<file path="src/rtl/reversi_pkg.sv">
// reversi_pkg: shared encodings for the board cursor front end.
//   dir_t      - latched move direction (3 bits, DIR_NONE when idle)
//   state_t    - move command FSM state; ST_REPEAT exists only when
//                AUTO_REPEAT_EN is defined
//   BOARD_MAX  - highest row/column index of the board
//   dir_onehot - maps a direction to {down, up, left, right} bit order
package reversi_pkg;

  localparam int BOARD_MAX = 7;

  typedef enum logic [2:0] {
    DIR_NONE  = 3'd0,
    DIR_RIGHT = 3'd1,
    DIR_LEFT  = 3'd2,
    DIR_UP    = 3'd3,
    DIR_DOWN  = 3'd4
  } dir_t;

`ifdef AUTO_REPEAT_EN
  typedef enum logic [1:0] {
    ST_IDLE   = 2'd0,
    ST_HOLD   = 2'd1,
    ST_REPEAT = 2'd2
  } state_t;
`else
  typedef enum logic [1:0] {
    ST_IDLE = 2'd0,
    ST_HOLD = 2'd1
  } state_t;
`endif

  // Bit 0 right, bit 1 left, bit 2 up, bit 3 down.
  function automatic logic [3:0] dir_onehot(input dir_t d);
    logic [3:0] oh;
    oh = 4'b0000;
    case (d)
      DIR_RIGHT: oh = 4'b0001;
      DIR_LEFT:  oh = 4'b0010;
      DIR_UP:    oh = 4'b0100;
      DIR_DOWN:  oh = 4'b1000;
      default:   oh = 4'b0000;
    endcase
    return oh;
  endfunction

endpackage

</file>
<file path="src/rtl/button_debounce.sv">
// button_debounce: conditions one raw asynchronous button.
//   2-FF synchroniser, then a counter that must see the synchronised level
//   differ from the debounced level for DEBOUNCE_CYCLES consecutive cycles
//   before the debounced level flips. rise is a registered one-cycle pulse
//   on each rising edge of the debounced level.
// Ports:
//   clk    in  system clock
//   resetn in  asynchronous active-low reset
//   btn    in  raw button, active-high, asynchronous
//   level  out debounced button level
//   rise   out one-cycle pulse, the cycle after level rises
module button_debounce #(
  parameter int DEBOUNCE_CYCLES = 500000
) (
  input  logic clk,
  input  logic resetn,
  input  logic btn,
  output logic level,
  output logic rise
);

  localparam int CW = (DEBOUNCE_CYCLES > 1) ? $clog2(DEBOUNCE_CYCLES) : 1;
  localparam logic [CW-1:0] CNT_LAST = CW'(DEBOUNCE_CYCLES - 1);

  logic          sync1;
  logic          sync2;
  logic [CW-1:0] cnt;
  logic          level_d;
  logic [1:0]    fill;
  logic          armed;

  // A button already held when reset is released must not count as a
  // press. 'fill' marks when sync2 carries a genuine sample; the edge
  // detector only arms once the button has been seen released.
  always_ff @(posedge clk or negedge resetn) begin
    if (!resetn) begin
      sync1   <= 1'b0;
      sync2   <= 1'b0;
      cnt     <= '0;
      level   <= 1'b0;
      level_d <= 1'b0;
      rise    <= 1'b0;
      fill    <= 2'b00;
      armed   <= 1'b0;
    end else begin
      sync1 <= btn;
      sync2 <= sync1;
      fill  <= {fill[0], 1'b1};
      if (fill[1] && !sync2) begin
        armed <= 1'b1;
      end
      if (sync2 != level) begin
        if (cnt == CNT_LAST) begin
          level <= sync2;
          cnt   <= '0;
        end else begin
          cnt <= cnt + CW'(1);
        end
      end else begin
        cnt <= '0;
      end
      level_d <= level;
      rise    <= level & ~level_d & armed;
    end
  end

endmodule

</file>
<file path="src/rtl/move_cmd_gen.sv">
// move_cmd_gen: turns four raw direction buttons into clean single-cycle
// move-enable pulses for the cursor coordinate updater.
// Optional feature macro: AUTO_REPEAT_EN (hold-to-repeat). Without it the
// design emits exactly one pulse per press and REPEAT_DELAY/REPEAT_RATE
// are unused.
// Ports:
//   clk, resetn                      clock, asynchronous active-low reset
//   btn_right/left/up/down           raw active-high asynchronous buttons
//   enable                           cursor moves accepted; 0 suppresses pulses
//   moveRightEn/LeftEn/UpEn/DownEn   one-cycle registered move pulses
//   move_valid                       OR of the four move pulses (registered)
// Output protocol: no handshake. A move pulse is high for exactly one clk
// cycle and the consumer must act on it in that cycle; at most one move
// output is high in any cycle and move_valid is high in exactly those
// cycles.
module move_cmd_gen
  import reversi_pkg::*;
#(
  parameter int DEBOUNCE_CYCLES = 500000,
  parameter int REPEAT_DELAY    = 25000000,
  parameter int REPEAT_RATE     = 5000000
) (
  input  logic clk,
  input  logic resetn,
  input  logic btn_right,
  input  logic btn_left,
  input  logic btn_up,
  input  logic btn_down,
  input  logic enable,
  output logic moveRightEn,
  output logic moveLeftEn,
  output logic moveUpEn,
  output logic moveDownEn,
  output logic move_valid
);

  // Degenerate repeat settings are meaningless; this only names them so
  // the parameters stay referenced in the single-pulse build.
  if (REPEAT_DELAY < 1 || REPEAT_RATE < 1) begin : g_bad_repeat_cfg
  end

  logic [3:0] raw;
  logic [3:0] level;
  logic [3:0] rise;

  assign raw = {btn_down, btn_up, btn_left, btn_right};

  for (genvar i = 0; i < 4; i++) begin : g_btn
    button_debounce #(
      .DEBOUNCE_CYCLES(DEBOUNCE_CYCLES)
    ) u_deb (
      .clk   (clk),
      .resetn(resetn),
      .btn   (raw[i]),
      .level (level[i]),
      .rise  (rise[i])
    );
  end

  state_t     state;
  dir_t       dir;
  dir_t       pick;
  logic       held;
  logic [3:0] move_q;
  logic       valid_q;

`ifdef AUTO_REPEAT_EN
  localparam int RMAX = (REPEAT_DELAY > REPEAT_RATE) ? REPEAT_DELAY : REPEAT_RATE;
  localparam int RCW  = (RMAX > 1) ? $clog2(RMAX) : 1;
  localparam logic [RCW-1:0] DELAY_LAST = RCW'(REPEAT_DELAY - 1);
  localparam logic [RCW-1:0] RATE_LAST  = RCW'(REPEAT_RATE - 1);
  logic [RCW-1:0] rpt_cnt;
`endif

  // Fixed priority among same-cycle press events: right > left > up > down.
  always_comb begin
    pick = DIR_NONE;
    if (rise[0])      pick = DIR_RIGHT;
    else if (rise[1]) pick = DIR_LEFT;
    else if (rise[2]) pick = DIR_UP;
    else if (rise[3]) pick = DIR_DOWN;
  end

  // Debounced level of the latched button only; other buttons are ignored.
  always_comb begin
    held = |(level & dir_onehot(dir));
  end

  // State advances regardless of enable so a suppressed press is consumed.
  always_ff @(posedge clk or negedge resetn) begin
    if (!resetn) begin
      state   <= ST_IDLE;
      dir     <= DIR_NONE;
      move_q  <= 4'b0000;
      valid_q <= 1'b0;
`ifdef AUTO_REPEAT_EN
      rpt_cnt <= '0;
`endif
    end else begin
      move_q  <= 4'b0000;
      valid_q <= 1'b0;
      case (state)
        ST_IDLE: begin
          if (|rise) begin
            dir   <= pick;
            state <= ST_HOLD;
            if (enable) begin
              move_q  <= dir_onehot(pick);
              valid_q <= 1'b1;
            end
`ifdef AUTO_REPEAT_EN
            rpt_cnt <= '0;
`endif
          end
        end
        ST_HOLD: begin
          if (!held) begin
            state <= ST_IDLE;
            dir   <= DIR_NONE;
`ifdef AUTO_REPEAT_EN
            rpt_cnt <= '0;
          end else if (rpt_cnt == DELAY_LAST) begin
            state   <= ST_REPEAT;
            rpt_cnt <= '0;
            if (enable) begin
              move_q  <= dir_onehot(dir);
              valid_q <= 1'b1;
            end
          end else begin
            rpt_cnt <= rpt_cnt + RCW'(1);
`endif
          end
        end
`ifdef AUTO_REPEAT_EN
        ST_REPEAT: begin
          if (!held) begin
            state   <= ST_IDLE;
            dir     <= DIR_NONE;
            rpt_cnt <= '0;
          end else if (rpt_cnt == RATE_LAST) begin
            rpt_cnt <= '0;
            if (enable) begin
              move_q  <= dir_onehot(dir);
              valid_q <= 1'b1;
            end
          end else begin
            rpt_cnt <= rpt_cnt + RCW'(1);
          end
        end
`endif
        default: begin
          state <= ST_IDLE;
          dir   <= DIR_NONE;
        end
      endcase
    end
  end

  assign moveRightEn = move_q[0];
  assign moveLeftEn  = move_q[1];
  assign moveUpEn    = move_q[2];
  assign moveDownEn  = move_q[3];
  assign move_valid  = valid_q;

endmodule

</file>
<file path="config.mk">
export PLATFORM = ihp-sg13g2
export DESIGN_NAME = move_cmd_gen
export DESIGN_NICKNAME = d
export VERILOG_FILES = /design/src/rtl/reversi_pkg.sv /design/src/rtl/button_debounce.sv /design/src/rtl/move_cmd_gen.sv
export SDC_FILE = /design/constraint.sdc
export NUM_CORES = 1
export LEC_CHECK = 0
export ABC_AREA = 1
export CORE_MARGIN = 25
export CORE_UTILIZATION = 40
export DETAILED_ROUTE_END_ITERATION = 10
export DONT_BUFFER_PORTS = 1
export PLACE_DENSITY = 0.69
export SLEW_MARGIN = 5
export SYNTH_ARGS = -nofsm -noshare
export SYNTH_HDL_FRONTEND = slang
export SYNTH_HIERARCHICAL = 1
export SYNTH_SLANG_ARGS = --single-unit
</file>
<file path="constraint.sdc">
create_clock -name clk -period 3.7 [get_ports clk]
set_input_delay 0.555 -clock clk [delete_from_list [all_inputs] [get_ports clk]]
set_output_delay 0.555 -clock clk [all_outputs]
set_load 0.01 [all_outputs]
</file>
Word-level counts from Yosys, hierarchy flattened
Cells that the tools add are included.
Widths: inputs -> output; s select.
{"block": "classes", "n_addsub": 4, "multipliers": 0, "div": 0, "order_cmp": 0, "n_eq_ne": 19, "shift": 0, "n_mux": 26, "bitwise": 13, "reduce_logical": 16}
{"operator": "$mux 19", "count": 8}
{"operator": "$add 19x1->19 const B", "count": 4}
{"operator": "$eq 19x19->1 const B", "count": 4}
{"operator": "$pmux 4 s4", "count": 2}
{"operator": "$mux 3", "count": 6}
{"operator": "$eq 3x2->1 const B", "count": 4}
{"operator": "$mux 4", "count": 3}
{"operator": "$reduce_and 2->1", "count": 5}
{"operator": "$and 1x1->1", "count": 8}
{"operator": "$reduce_or 4->1", "count": 2}
{"operator": "$eq 3x1->1 const B", "count": 2}
{"operator": "$eq 3x3->1 const B", "count": 2}
{"operator": "$pmux 3 s2", "count": 1}
{"operator": "$and 4x4->4", "count": 1}
{"operator": "$logic_and 1x1->1", "count": 4}
{"operator": "$logic_not 1->1", "count": 4}
{"operator": "$mux 2", "count": 2}
{"operator": "$ne 1x1->1", "count": 4}
{"operator": "$ne 2x2->1 const B", "count": 2}
{"operator": "$not 1->1", "count": 4}
{"operator": "$pmux 2 s2", "count": 1}
{"operator": "$mux 1", "count": 3}
{"operator": "$eq 2x1->1 const B", "count": 1}
{"operator": "$logic_not 2->1", "count": 1}
{"block": "totals", "ff_bits": 118, "latchBits": 0, "ramBits": 0, "rom_bits": 0, "input_bits": 7, "out_inout_bits": 5, "elab_cells": 114, "mem_count": 0}

Depth between registers and ports, before layout
Gate-level depths: netlist (run 1).
{"block": "depth", "word_depth": 9, "ltp_mapped": 10, "ltp_nobuf": 10}

Modules after synthesis
Netlist (run 1), hierarchy kept.
{"mod": "button_debounce", "instances": 4, "cells_per_inst": 117, "area_per_inst_um2": 2077.5, "seq_area_each_um2": 1322.7}
{"mod": "move_cmd_gen", "instances": 1, "cells_per_inst": 49, "area_per_inst_um2": 762.0, "seq_area_each_um2": 440.9}

Worst setup path before layout (run 1)
No wires, ideal clock.
{"block": "synth_path", "path_kind": "reg-to-reg", "from": "register g_btn[0].u_deb.cnt[0]", "to": "register g_btn[0].u_deb.cnt[16]", "setup_time_ps": 119, "t_arrival_ps": 1278, "required_time_ps": 3581, "path_slack_ps": 2303, "stages_incl_launch_ff": 11, "n_path_buf": 0, "period_less_slack_ps": 1397, "path_cell_list": "dfrbpq_1 -> nand2_2 -> nor3_2 -> nand4_1 -> nor3_2 -> nand4_1 -> nor3_2 -> nand2_2 -> nor2b_2 -> nor2_1 -> nor2_2"}
{"block": "synth_between", "elab_chain_cells": 3, "word_cells_on_any_way": 4, "classes_between": "add/sub (1); eq/ne (1); mux (2)"}
{"element": "start: declaration", "line_no": "button_debounce.sv:27", "rtl": "logic [CW-1:0] cnt;"}
{"element": "start signal: assignment", "line_no": "button_debounce.sv:57", "rtl": "cnt <= cnt + CW'(1);"}
{"element": "$add 19x1->19 / $eq 19x19->1 (equally long branches)", "line_no": "button_debounce.sv:57, button_debounce.sv:53"}
{"element": "$mux 19 (*)", "line_no": "button_debounce.sv:53", "rtl": "if (cnt == CNT_LAST) begin"}
{"element": "$mux 19 (*)", "line_no": "button_debounce.sv:52", "rtl": "if (sync2 != level) begin"}
Mark *: on every way between the ends. The rest lies on a longest branch, timed or not.
A chain may end at the register's enable or synchronous reset.

Final worst setup path (run 1)
{"block": "layout_path", "from": "register g_btn[3].u_deb.cnt[0]", "to": "register g_btn[3].u_deb.cnt[16]"}
{"block": "layout_between", "elab_chain_cells": 3, "word_cells_on_any_way": 4, "classes_between": "add/sub (1); eq/ne (1); mux (2)"}
{"element": "start: declaration", "line_no": "button_debounce.sv:27"}
{"element": "start signal: assignment", "line_no": "button_debounce.sv:57"}
{"element": "$add 19x1->19 / $eq 19x19->1 (equally long branches)", "line_no": "button_debounce.sv:57, button_debounce.sv:53"}
{"element": "$mux 19 (*)", "line_no": "button_debounce.sv:53"}
{"element": "$mux 19 (*)", "line_no": "button_debounce.sv:52"}
Marked as above.

==> PnR_summary.wiki, run 1 <==
{| class="wikitable"
! Metric !! Value
|-
| Result of the run || finished with violations
|-
| Failing checks || fanout limit
|-
| Resize count post-CTS || 0
|-
| Initial Utilization || about 41%
|-
| Via count normalized by instance count || 5.95
|-
| Total routing resource utilization after global routing || 4.15%
|-
| Seq/Total Area, Yosys || between 60 and 70%
|-
| Worst reg-to-reg setup slack || around 2.0 ns
|-
| Global placer's final weighted congestion || approximately 0.5
|-
| Max-cap violation count || 0
|-
| Dominant combinational cell family by area after synthesis || simple AND/OR/NAND/NOR gates
|-
| Class of the tightest hold or removal check || reg2reg
|-
| Area of the die || between 40000 and 50000 um2
|-
| Setup TNS || 0 ns
|-
| Static leakage || 792 nW
|-
| Clock latency on the worst-skew pair || approximately 0.36 ns
|-
| Number of global-route vias before repair || 3485
|-
| Standard cell area after detailed placement || 9070 um2
|-
| Total core area || 22100 um2
|-
| Number of hold violations in the final report || 0
|-
| Post-synthesis xor/xnor area fraction || less than 1%
|-
| Area used by multi-input combinational logic || 2780 um2
|-
| Avg Synthesized Cell Area || between 15 and 20 um2
|-
| Nets || ~580
|-
| HPWL after DPL || roughly 7300 um
|-
| Post-route cell area || 10600 um2
|-
| Cell with the most instances after synthesis || dfrbpq_1
|-
| I/O pins || 12
|-
| Number of buffers inserted by hold repair at cts || 0
|-
| Setup repair after global routing missed its margin || no
|-
| Num rows || 39
|-
| Critical Setup Path Class || reg2reg
|-
| Max-fanout violation count || 1
|-
| Clk slew on worst S/H paths || ~0.02 ns
|-
| Critical path launch point type || flip-flop
|-
| Largest delay share family, worst path || simple AND/OR/NAND/NOR gates
|-
| Height of the die || roughly 200 um
|-
| Largest area contributor in the synthesized netlist || dfrbpq_1
|-
| Count of inserted antenna diode cells || 0
|-
| Synthesized-area fraction occupied by and/or/nand/nor cells || ~27%
|-
| Power per Cell Area || 331 nW/um2
|-
| Number of nets with antenna violations after routing || 0
|-
| DRT Pass-1 Iters || 4
|-
| Horiz. Die Dim || approximately 200 um
|-
| Maximum vdd drop || roughly 3.8 mV
|-
| Post-synthesis instance area || just over 9000 um2
|-
| Clock period minus worst slack || about 1.7 ns
|-
| Worst slew margin relative to its limit || about 91%
|-
| Post-synthesis mux area share || less than 1%
|-
| Register cell area after layout || 5730 um2
|-
| Critical Path Fanout Max || 6
|-
| Well Taps || 0
|-
| Count of different cell masters after synthesis || 21
|-
| Routed wire length per instance || about 20 um
|-
| Clock tree from TritonCTS || done
|-
| Required @ worst endpoint || approximately 3.9 ns
|-
| Port Buffer Count || 0
|-
| Number of warnings issued by yosys || 7
|-
| H-tree level count || 5
|-
| Layout cell share with drive strength beyond 1 || approximately 15%
|-
| Root buf cell || buf_8
|-
| Setup violators final || 0
|-
| Number of buffers on the longest clock path || 3
|-
| Fraction of the mapped netlist area in compound gates || under 10%
|-
| DR DRC count || 0
|-
| Leading cell types by count after synthesis || dfrbpq_1 (117), inv_1 (91), nor2_1 (84), nor3_1 (57), nand2_1 (42)
|-
| Final Slew Violations || 0
|-
| Buffers inserted during post-CTS setup optimization || 0
|-
| Worst Max-Slew Pin Slew || around 0.23 ns
|-
| Initial antenna violation count || 0
|-
| Largest cells by area after synthesis || dfrbpq_1 (63%), nor2_1 (6.7%), nor3_1 (5.7%), inv_1 (5.5%), nand2_1 (3.4%)
|-
| Worst stage delay on the critical path || ~0.23 ns
|-
| CP endpoint kind || flip-flop
|-
| Main flop type after synthesis || dfrbpq_1
|-
| Number of DRC markers after the initial detailed-route iteration || about 170
|-
| Wire length after detailed routing || around 12000 um
|-
| Number of instances in the synthesized netlist || 517
|-
| Peak clock frequency supported by timing || about 0.60 GHz
|-
| Count of vias placed by the detailed router || between 3000 and 4000
|-
| Post-route total power || between 3 and 4 mW
|-
| Flip-flop and latch count after synthesis || 117
|-
| Layout filler cell count || 1202
|-
| Global-route wire length before repair || just under 20000 um
|-
| List of cells traversed by the critical path || nand2_2 -> nor3_2 -> nand4_1 -> nor3_2 -> nand4_1 -> nor3_2 -> nand4_1 -> nand2_1 -> nor2_2
|-
| Clock Sink Count || 117
|-
| Master of the slowest instance on the critical path || nor3_2
|-
| Synth Net Count || around 520
|-
| Arrival time of data at the critical path endpoint || 1.90 ns
|-
| Aggregate global routing overflow || 0
|-
| Critical path buffers and inverters || 0
|-
| Maximum number of pins on one net before global-route repair || around 120
|-
| Area growth from synthesis to final layout || 17.2%
|-
| Final worst-path cycle share || around 45%
|-
| Clock skew after layout || 0.00669 ns
|-
| Share of the synthesized area in the top cell type || 63.2%
|-
| Number of buffers added by the clock tree synthesis step || slightly below 50
|}
## placed cells by master (no fill, tap or decap)
cell type and instances:
nand2_2 11, tiehi 4, a21oi_1 9, nand4_1 21
nand3_1 10, buf_1 4, nor2_2 5, nor2_1 84
inv_2 1, nand2_1 42, buf_8 33, nor2b_1 5
nor4_1 13, dfrbpq_1 117, o21ai_1 10, nor3_1 57
buf_16 16, mux2_1 4, nor2b_2 4, nor3_2 17
xor2_1 4, inv_1 102, and2_1 4
## metrics by stage
step                      hold slack [ns]  setup WS [ns]  cells  util (%)
after floorplan                     0.184           2.30    517         -
after global placement              0.184           2.10    517      41.1
after detailed placement            0.184           2.04    517      41.1
after CTS                           0.185           2.04    577      48.2
after global routing                0.189           1.83    577      48.2
final                               0.190           2.04    577      48.2
## layout make-up
type | instances | area share [%]
multi-input combinational | 300 | 26.1
clock inverter | 11 | 0.563
clock buffer | 49 | 14.1
timing repair buffer | 4 | 0.273
tie | 4 | 0.273
inverter | 92 | 4.73
sequential | 117 | 53.9
## power by group
part	switching (mW)	internal [mW]	total (mW)
clock	0.490	1.29	1.78
combinational	0.0149	0.00650	0.0214
sequential	0.00571	1.72	1.73
## path summary, 6_finish.rpt
kind	startpoint	end	cells past startpoint
setup reg to reg	g_btn[3].u_deb/cnt[0]$_DFF_PN0_	g_btn[3].u_deb/cnt[16]$_DFF_PN0_	9
max in group asynchronous	resetn	g_btn[2].u_deb/cnt[11]$_DFF_PN0_	0
hold / removal	g_btn[2].u_deb/fill[0]$_DFF_PN0_	g_btn[2].u_deb/fill[1]$_DFF_PN0_	0
setup / recovery	g_btn[3].u_deb/cnt[0]$_DFF_PN0_	g_btn[3].u_deb/cnt[16]$_DFF_PN0_	9
hold reg to reg	g_btn[2].u_deb/fill[0]$_DFF_PN0_	g_btn[2].u_deb/fill[1]$_DFF_PN0_	0
min in group asynchronous	resetn	g_btn[0].u_deb/cnt[11]$_DFF_PN0_	0
## kinds of logic (layout without fill, tap and decap cells)
group | after synthesis | count (layout)
and+or+nand+nor | 273 | 273
DFF | 117 | 117
buffers and inverters | 96 | 156
AOI/OAI and AO/OA | 19 | 19
other | 4 | 4
xor gates and xnor gates | 4 | 4
muxes | 4 | 4
## worst register-to-register path: stages, from the launching register on
cell      delay [ns]
dfrbpq_1        0.20
nand2_2         0.07
nor3_2          0.16
nand4_1         0.21
nor3_2          0.16
nand4_1         0.21
nor3_2          0.23
nand4_1         0.20
nand2_1         0.08
nor2_2          0.03
## state kept, by name, indices dropped and copies added (netlist names)
name,cells
g_btn.u_deb/level,4
g_btn.u_deb/rise,4
g_btn.u_deb/sync2,4
g_btn.u_deb/cnt,76
dir,3
state,1
move_valid,1
g_btn.u_deb/fill,8
g_btn.u_deb/armed,4
g_btn.u_deb/level_d,4
g_btn.u_deb/sync1,4
move_q,4
## routing by layer
layer | global-route usage [%] | up-vias | wire, um
Metal5 | 0 | - | 0
Metal4 | 0 | 0 | 138
Metal1 | - | 1879 | -
Metal2 | 9.73 | 1504 | 6130
Metal3 | 7.13 | 50 | 5310
No activity file was read; power rests on OpenSTA's default activity.
==> run 2: changes to the inputs <==
--- a/config.mk
+++ b/config.mk
@@ -10,7 +10,7 @@
 export CORE_UTILIZATION = 40
 export DETAILED_ROUTE_END_ITERATION = 10
 export DONT_BUFFER_PORTS = 1
-export PLACE_DENSITY = 0.69
+export PLACE_DENSITY = 0.71
 export SLEW_MARGIN = 5
 export SYNTH_ARGS = -nofsm -noshare
 export SYNTH_HDL_FRONTEND = slang
==> constraint.sdc (replaced) <==
create_clock -name clk -period 1.5 [get_ports clk]
set_input_delay 0.225 -clock clk [delete_from_list [all_inputs] [get_ports clk]]
set_output_delay 0.225 -clock clk [all_outputs]
set_load 0.01 [all_outputs]
==> PnR_summary.wiki, run 2 (synthesized netlist as in run 1, its figures left out) <==
{| class="wikitable"
! Metric !! Value
|-
| Peak clock frequency supported by timing || 0.666 GHz (was 0.602 GHz)
|-
| Clock latency on the worst-skew pair || 0.36 ns (about the same)
|-
| Clock skew after layout || 0.00583 ns (was 0.00669 ns)
|-
| Clock period minus worst slack || 1.50 ns (was 1.66 ns)
|-
| Setup repair after global routing missed its margin || yes (was no)
|-
| Root buf cell || buf_8 (unchanged)
|-
| Final worst-path cycle share || 100% (was 44.9%)
|-
| Wire length after detailed routing || 12300 um (was 11600 um)
|-
| Biggest register || g_btn.u_deb/cnt (unchanged)
|-
| Metal2 WL || 6830 um (was 6130 um)
|-
| Well Taps || 0 (unchanged)
|-
| DR DRC count || 0 (unchanged)
|-
| Area of the die || 40200 um2 (unchanged)
|-
| Number of flip-flops under the largest register name || 76 (unchanged)
|-
| Routed wire length per instance || 19.8 um (was 20.1 um)
|-
| Final Slew Violations || 0 (unchanged)
|-
| Global placer's final weighted congestion || 0.489 (was 0.490)
|-
| Area growth from synthesis to final layout || 22.4% (was 17.2%)
|-
| Clk slew on worst S/H paths || 0.02 ns (about the same)
|-
| Setup violators final || 1 (was 0)
|-
| Layout filler cell count || 1205 (was 1202)
|-
| Height of the die || 201 um (unchanged)
|-
| DRT Pass-1 Iters || 4 (unchanged)
|-
| Max-cap violation count || 0 (unchanged)
|-
| Most used cells in the layout excluding fill and tap cells || dfrbpq_1 (109), inv_1 (97), nor2_1 (76) (was dfrbpq_1 (117), inv_1 (102), nor2_1 (84))
|-
| Number of buffers on the longest clock path || 3 (unchanged)
|-
| Worst Max-Slew Pin Slew || 0.219 ns (was 0.231 ns)
|-
| Worst flop-to-flop path endpoint || g_btn[3].u_deb/cnt[16]$_DFF_PN0_ (unchanged)
|-
| Worst Slack Setup Final || -0.00117 ns (was 2.04 ns)
|-
| Post-route cell area || 11100 um2 (was 10600 um2)
|-
| First element of the critical path || g_btn[3].u_deb/cnt[0]$_DFF_PN0_ (unchanged)
|-
| Total core area || 22100 um2 (unchanged)
|-
| Register cell area after layout || 5750 um2 (was 5730 um2)
|-
| Class of the tightest hold or removal check || in2async (was reg2reg)
|-
| Number of hold violations in the final report || 11 (was 0)
|-
| Critical Path Fanout Max || 6 (unchanged)
|-
| Count of inserted antenna diode cells || 0 (unchanged)
|-
| Failing checks || hold timing, fanout limit, setup timing (was fanout limit)
|-
| Initial Utilization || 41.1% (unchanged)
|-
| Horiz. Die Dim || 201 um (unchanged)
|-
| Metal4 WL || 258 um (was 138 um)
|-
| Result of the run || finished with violations (unchanged)
|-
| Fin util || 50.3% (was 48.2%)
|-
| Total routing resource utilization after global routing || 4.34% (was 4.15%)
|-
| Global-route wire length before repair || 20700 um (was 19800 um)
|-
| Maximum vdd drop || 5.26 mV (was 3.76 mV)
|-
| Power per Cell Area || 784 nW/um2 (was 331 nW/um2)
|-
| Initial antenna violation count || 0 (unchanged)
|-
| Number of nets with antenna violations after routing || 0 (unchanged)
|-
| Clock tree from TritonCTS || done (unchanged)
|-
| Via count normalized by instance count || 5.83 (was 5.95)
|-
| Arrival time of data at the critical path endpoint || 1.75 ns (was 1.90 ns)
|-
| Area used by multi-input combinational logic || 2820 um2 (was 2780 um2)
|-
| Aggregate global routing overflow || 0 (unchanged)
|-
| HPWL after DPL || 7620 um (was 7280 um)
|-
| H-tree level count || 5 (unchanged)
|-
| Worst slew margin relative to its limit || 91.3% (was 90.8%)
|-
| Number of DRC markers after the initial detailed-route iteration || 160 (was 174)
|-
| WHS || -0.0237 ns (was 0.190 ns)
|-
| Required @ worst endpoint || 1.75 ns (was 3.94 ns)
|-
| Number of cells on the worst reg-to-reg path || 10 (was 9)
|-
| Count of vias placed by the detailed router || 3639 (was 3433)
|-
| Num rows || 39 (unchanged)
|-
| Regs by FF count || g_btn.u_deb/cnt x76, g_btn.u_deb/fill x8 (unchanged)
|-
| Worst reg-to-reg setup slack || -0.001 ns (was 2.04 ns)
|-
| Static leakage || 763 nW (was 792 nW)
|-
| Clock Sink Count || 117 (unchanged)
|-
| Layout cell share with drive strength beyond 1 || 18.1% (was 15.1%)
|-
| Nets || 622 (was 575)
|-
| Setup TNS || -0.00117 ns (was 0 ns)
|-
| Worst setup path endpoint || g_btn[3].u_deb/cnt[16]$_DFF_PN0_ (unchanged)
|-
| Maximum number of pins on one net before global-route repair || 118 (unchanged)
|-
| Most common library cell in the layout ignoring fill and taps || dfrbpq_1 (unchanged)
|-
| CP endpoint kind || flip-flop (unchanged)
|-
| Wire length on Metal3 || 5240 um (was 5310 um)
|-
| Standard cell area after detailed placement || 9170 um2 (was 9070 um2)
|-
| Worst flop-to-flop path startpoint || g_btn[3].u_deb/cnt[0]$_DFF_PN0_ (unchanged)
|-
| Number of buffers added by the clock tree synthesis step || 49 (unchanged)
|-
| Critical Setup Path Class || reg2reg (unchanged)
|-
| Critical path launch point type || flip-flop (unchanged)
|-
| I/O pins || 12 (unchanged)
|-
| Port Buffer Count || 0 (unchanged)
|-
| Number of global-route vias before repair || 3562 (was 3485)
|-
| Max-fanout violation count || 1 (unchanged)
|}
-- run 2: cell count changes in the layout (fill, tap and decap cells not counted), sizes merged --
cell         delta
buf            +41
dlygate4sd3     +6
-- run 2: what timing repair did --
action                                  4_1_cts  5_1_grt
hold endpoints to repair                      9        2
gates resized for setup                       0       24
endpoints found under the setup margin        0       19
hold buffers                                  5        1
setup buffers                                 0       27
-- run 2: metrics by stage --
step / worst slack, ns / cells / power (mW)
floorplan: 0.103 / 517 / 4.33
global placement: 0.0895 / 531 / 4.34
detailed placement: 0.0342 / 531 / 4.34
CTS: 0.0323 / 596 / 8.74
global route: -0.0954 / 624 / 8.95
finish: -0.00117 / 624 / 8.70
-- run 2: layout make-up --
type                            instances  share of cell area [%]
Inverter                               92                    4.61
Sequential cell                       117                    51.8
Clock inverter                         11                   0.539
Clock buffer                           49                    13.5
Multi-Input combinational cell        300                    25.4
Tie cell                                4                   0.261
Timing Repair Buffer                   51                    3.87
-- run 2: worst min path at each step --
stage / end / slack (ns) / cells after the start
6_report: g_btn[0].u_deb/cnt[15]$_DFF_PN0_ / -0.02 / 0
2_1_floorplan: g_btn[0].u_deb/fill[1]$_DFF_PN0_ / 0.18 / 0
3_3_place_gp: g_btn[0].u_deb/fill[1]$_DFF_PN0_ / 0.18 / 0
3_5_place_dp: g_btn[0].u_deb/sync2$_DFF_PN0_ / 0.18 / 0
4_1_cts: g_btn[0].u_deb/cnt[14]$_DFF_PN0_ / 0.02 / 0
5_1_grt: g_btn[0].u_deb/cnt[15]$_DFF_PN0_ / -0.007 / 0
-- run 2: metal layers --
| layer | track usage, % | part of all wire [%] | up-vias |
|---|---|---|---|
| Metal1 | - | - | 1969 |
| Metal2 | 11.1 | 55 | 1608 |
| Metal3 | 6.77 | 43 | 60 |
| Metal4 | 0 | 2.1 | 2 |
| Metal5 | 0 | 0.041 | - |
-- run 2: critical path, cell delays in order (launching register included) --
cell and delay (ns):
dfrbpq_2 0.18, nand2_2 0.07, nor3_2 0.12, nand4_1 0.20
nor3_2 0.14, nand4_1 0.16, nor3_2 0.22, nand2_2 0.11
nor2b_2 0.09, nor2_2 0.05, nor2_2 0.05
-- run 2: power by group --
part	switching, mW	total [mW]	internal, mW
Combinational	0.0424	0.0714	0.0289
Clock	1.19	4.37	3.17
Sequential	0.0136	4.26	4.25
